File: src/rtl/sp_ram_arbiter_pkg.sv
// Shared memory-library definitions: arbiter FSM encoding and requester count.
package sp_ram_arbiter_pkg;

   localparam int NUM_REQ = 2;

   typedef enum logic {
      INIT = 1'b0,
      RUN  = 1'b1
   } arb_state_t;

endpackage

File: src/rtl/sp_ram_arbiter_model.sv
// Single-port synchronous RAM with per-bit write mask and registered read data.
module sp_ram_model #(
   parameter int ADDR_WIDTH = 6,
   parameter int DATA_WIDTH = 32
) (
   input  logic                  clk,
   input  logic                  ce,
   input  logic                  we,
   input  logic [ADDR_WIDTH-1:0] addr,
   input  logic [DATA_WIDTH-1:0] wdata,
   input  logic [DATA_WIDTH-1:0] bw,
   output logic [DATA_WIDTH-1:0] rdata
);

   logic [DATA_WIDTH-1:0] mem [2**ADDR_WIDTH];

   // Unreset storage; a write merges masked bits, a read returns data next cycle.
   always_ff @(posedge clk) begin
      if (ce) begin
         if (we) begin
            mem[addr] <= (wdata & bw) | (mem[addr] & ~bw);
         end else begin
            rdata <= mem[addr];
         end
      end
   end

endmodule

File: src/rtl/sp_ram_arbiter.sv
// Two-requester round-robin front end for a single-port RAM, with a post-reset clear sweep.
module sp_ram_arbiter
   import sp_ram_arbiter_pkg::*;
#(
   parameter int ADDR_WIDTH = 6,
   parameter int DATA_WIDTH = 32
) (
   input  logic                          CLK,
   input  logic                          RST_N,
   output logic                          INIT_DONE,
   input  logic [NUM_REQ-1:0]            REQ_VALID,
   output logic [NUM_REQ-1:0]            REQ_READY,
   input  logic [NUM_REQ-1:0]            REQ_WE,
   input  logic [NUM_REQ*ADDR_WIDTH-1:0] REQ_ADDR,
   input  logic [NUM_REQ*DATA_WIDTH-1:0] REQ_WDATA,
   input  logic [NUM_REQ*DATA_WIDTH-1:0] REQ_BW,
   output logic [NUM_REQ-1:0]            RSP_VALID,
   output logic [DATA_WIDTH-1:0]         RSP_DATA
);

   localparam logic [ADDR_WIDTH-1:0] LAST_ADDR = '1;

   arb_state_t            state, state_next;
   logic [ADDR_WIDTH-1:0] cnt;
   logic                  prio;
   logic [NUM_REQ-1:0]    grant;
   logic [NUM_REQ-1:0]    rsp_q;
   logic                  sel;
   logic                  ram_ce, ram_we;
   logic [ADDR_WIDTH-1:0] ram_addr;
   logic [DATA_WIDTH-1:0] ram_wdata, ram_bw, ram_rdata;

   always_ff @(posedge CLK) begin
      if (!RST_N) begin
         state <= INIT;
         cnt   <= '0;
         prio  <= 1'b0;
         rsp_q <= '0;
      end else begin
         state <= state_next;
         if (state == INIT && cnt != LAST_ADDR) begin
            cnt <= cnt + 1'b1;
         end
         // prio names the requester that wins a tie next time
         if (|grant) begin
            prio <= grant[0];
         end
         rsp_q <= grant & ~REQ_WE;
      end
   end

   always_comb begin
      state_next = state;
      grant      = '0;
      sel        = 1'b0;
      ram_ce     = 1'b0;
      ram_we     = 1'b0;
      ram_addr   = '0;
      ram_wdata  = '0;
      ram_bw     = '0;
      case (state)
         INIT: begin
            ram_ce   = 1'b1;
            ram_we   = 1'b1;
            ram_addr = cnt;
            ram_bw   = '1;
            if (cnt == LAST_ADDR) begin
               state_next = RUN;
            end
         end
         RUN: begin
            if (&REQ_VALID) begin
               grant = prio ? 2'b10 : 2'b01;
            end else begin
               grant = REQ_VALID;
            end
            sel       = grant[1];
            ram_ce    = |grant;
            ram_we    = sel ? REQ_WE[1] : REQ_WE[0];
            ram_addr  = sel ? REQ_ADDR[2*ADDR_WIDTH-1:ADDR_WIDTH] : REQ_ADDR[ADDR_WIDTH-1:0];
            ram_wdata = sel ? REQ_WDATA[2*DATA_WIDTH-1:DATA_WIDTH] : REQ_WDATA[DATA_WIDTH-1:0];
            ram_bw    = sel ? REQ_BW[2*DATA_WIDTH-1:DATA_WIDTH] : REQ_BW[DATA_WIDTH-1:0];
         end
         default: begin
            state_next = INIT;
         end
      endcase
   end

   sp_ram_model #(
      .ADDR_WIDTH(ADDR_WIDTH),
      .DATA_WIDTH(DATA_WIDTH)
   ) u_ram (
      .clk  (CLK),
      .ce   (ram_ce),
      .we   (ram_we),
      .addr (ram_addr),
      .wdata(ram_wdata),
      .bw   (ram_bw),
      .rdata(ram_rdata)
   );

   assign REQ_READY = grant;
   assign INIT_DONE = (state == RUN);
   // A response in flight is suppressed as soon as reset is driven low
   assign RSP_VALID = rsp_q & {NUM_REQ{RST_N}};
   assign RSP_DATA  = ram_rdata;

endmodule
File: config.mk
export PLATFORM = ihp-sg13g2
export DESIGN_NAME = sp_ram_arbiter
export DESIGN_NICKNAME = d
export VERILOG_FILES = /design/src/rtl/sp_ram_arbiter_pkg.sv /design/src/rtl/sp_ram_arbiter_model.sv /design/src/rtl/sp_ram_arbiter.sv
export SDC_FILE = /design/constraint.sdc
export NUM_CORES = 2
export LEC_CHECK = 0
export BUFFER_PORTS_ARGS = -buffer_cell sg13g2_buf_2
export CAP_MARGIN = 20
export CORE_MARGIN = 18
export CORE_UTILIZATION = 48
export CTS_CLUSTER_DIAMETER = 100
export DETAILED_ROUTE_END_ITERATION = 6
export GPL_TIMING_DRIVEN = 0
export PLACE_DENSITY = 0.71
export SLEW_MARGIN = 20
export SYNTH_ARGS = -nofsm -noshare
export SYNTH_HDL_FRONTEND = slang
export SYNTH_SLANG_ARGS = --single-unit
File: constraint.sdc
create_clock -name CLK -period 3 [get_ports CLK]
set_input_delay 0.6 -clock CLK [delete_from_list [all_inputs] [get_ports CLK]]
set_output_delay 0.6 -clock CLK [all_outputs]
set_load 0.1 [all_outputs]
==> results.toml <==
[place]
hpwl_um = 940000
routabilityCongestion = 0.779
io_buffers = 171
pre_cts_ws_ps = -4690
place_inst = 15700

[timing]
maxSlewViolCount = 0
skew_ps = 57.8
drv_fanout = 23
setup_tns_ps = -2185020
min_period_over_period_pct = 146
rsz0062_at_grt = "true"
final_hold_viol_count = 0
finalSetupViolCount = 2080
fin_ws_ps = -1390
slew_headroom_pct = 39.0
max_slew.worst_pin.slew_ps = 1530
period_minus_slack_ps = 4390
fmax_mhz = 228

[cells_and_area]
layout_common_cells = "nand2_1 (3,452), o21ai_1 (2,423), tiehi (2,090)"
final_common_cell = "nand2_1"
instances_no_fill = 16300
nNetsFinal = 16400
n_fill_cell = 20500
drive_above_1_share_pct = 13.4
syn2layout_area_growth_pct = 27.8

[critical_path]
crit_path_start_kind = "input port"
cp-end-kind = "flop"
crit_arrival_ps = 4780
cp_max_fo = 8
path_class = "input port to flop"
required_ps = 3390

[power]
ir_worst_vdd_uv = 19200
p_per_area_mw_per_mm2 = 292
leakagePower_uw = 11.6

[global_route]
track_usage_pct = 31.3
grt_first_pass_wirelength_um = 1430000
antenna_found_initial = 42
grt_max_degree = 17
grt_overflow = 0
grt_pass1_vias = 111000

[clock_network]
clockRootBuffer = "buf_16"
clk_latency_ps = 560
htree_levels = 6
postCtsHoldBufs = 0
cts_sinks = 2090
clk_pin_slew_ps = 30
cts_made_buffers = 344
cts_tree = "built"
ctsLongestPathBuffers = 4

[yosys]
synthDistinctLibCells = 40
muxShareOfSynthArea_pct = 4.01
syn_area_mm2 = 0.198
synth.avg_cell_area_um2 = 16.3
yosys.area_share.simple_pct = 17.8
synth_comb_area_leader = "simple AND/OR/NAND/NOR gates"
yosysWarnings = 1
synth_compound_area_share_pct = 17.3
ys_seq_elements = 2090
synth_xor_area_share_pct = 0.0220
yosysSeqAreaShare_pct = 51.6
ys.flop_type = "dfrbpq_1"
syn_inst = 12200

[floorplanning]
die_area_mm2 = 0.461
initial_core_util_pct = 48.4
ios = 183
core_region_area_mm2 = 0.410
die_w_um = 679
nWellTaps = 0
die_h_um = 679
placementRows = 169

[run_status]
status = "finished, violations left"
failed_checks = "design-rule violations, max-fanout violations, negative setup slack"

[drt]
vias = 135000
antenna_left = 0
wire_per_inst_um = 72.2
drt-pass1-iter-count = 7
drt_iter0_drc = 28500
vias_per_cell = 8.25
routed_wirelength_um = 1180000
drc_errors = 15

[worst_hold_path]
hold_path.class = "input port to flop"

[job]
cap_violations = 0
[final timing paths]
kind / start / to / slack (ps) / depth (start not counted)
min reg2reg: u_ram.mem[23][25]$_DFFE_PP_ / u_ram.mem[23][25]$_DFFE_PP_ / 280 / 2
min: REQ_WE[1] / rsp_q[1]$_SDFF_PN0_ / 200 / 2
max: REQ_VALID[1] / u_ram.mem[29][21]$_DFFE_PP_ / -1390 / 23
max reg2reg: prio$_SDFFE_PN0P_ / u_ram.mem[29][21]$_DFFE_PP_ / -1330 / 20
[worst max-delay path: stages]
cell	delay, ps
buf_16	50
buf_1	170
and2_1	160
buf_8	90
buf_8	70
nand3_1	80
buf_2	100
buf_8	80
buf_16	70
a221oi_1	350
buf_8	210
a221oi_1	120
a221oi_1	1180
a221oi_1	200
buf_2	170
nand4_1	90
o21ai_1	220
buf_2	170
buf_16	90
buf_16	90
buf_8	100
buf_8	90
o21ai_1	100
[synth_stat cells (107+ instances only)]
cell type  instances  share of area (%)
a22oi_1          324                1.8
and3_1           169                1.1
inv_1            303               0.83
dfrbpq_1        2090                 52
a21oi_1          478                2.2
nand2_1         3464                 13
mux2_1           264                2.4
buf_8            249                3.0
nor2_1           284                1.0
a21o_1           126               0.81
buf_2            337                1.5
buf_4            292                2.1
a221oi_1         196                1.4
nor3_1           107               0.49
buf_1            471                1.7
o21ai_1         2423                 11
nand3_1          179               0.82
[state kept, by name (all words and copies together) (netlist names)]
register and cells:
prio 1, INIT_DONE 1, rsp_q 2, cnt 6, u_ram.mem 2048, u_ram.rdata 32
[metrics by stage]
step | total power [µW] | cell area [µm²] | hold WS, ps | util (%)
after global routing | 73400 | 253000 | 59.8 | 61.7
after detailed placement | 44900 | 225000 | 274 | 54.9
final | 73900 | 254000 | 196 | 61.8
after CTS | 72000 | 250000 | 74.5 | 60.9
after global placement | 44000 | 215000 | 270 | 52.4
after floorplan | 40900 | 214000 | 260 | -
[cells by family after synthesis]
group	after synthesis
compound gates	3550
buf+inv	1656
mux	347
flops	2090
other cells	1
simple gates	4503
xor+xnor	3
[routing by layer]
layer | track usage, % | vias to the layer above | wire (µm)
Metal5 | 8.60 | - | 137000
Metal4 | 20.1 | 7637 | 286000
Metal3 | 47.0 | 18300 | 438000
Metal2 | 50.8 | 59700 | 319000
Metal1 | - | 49200 | -
[cell type report]
type                       count  area, µm²  area share, %
inverter                     304       1670          0.658
antenna                       97        528          0.208
clock inverter                 1       10.9        0.00429
buffer                      1345      19000           7.50
multi-input combinational   8403      78000           30.8
timing repair buffer        1643      20100           7.93
tie                         2090      15200           5.98
sequential                  2090     102000           40.4
clock buffer                 367      16600           6.57
[report_power, final]
group / switching (µW) / internal, µW
clock: 9720 / 17800
sequential: 125 / 38000
combinational: 5940 / 2340
total: 15800 / 58100
[what timing repair did]
item | in CTS | in global routing
setup buffers | 168 | 31
pin swaps | 141 | 100
setup endpoints to repair | 2081 | 2080
cloned | 0 | 0
resized for setup | 1064 | 366
Note: power is estimated with default switching activity, not from simulation.
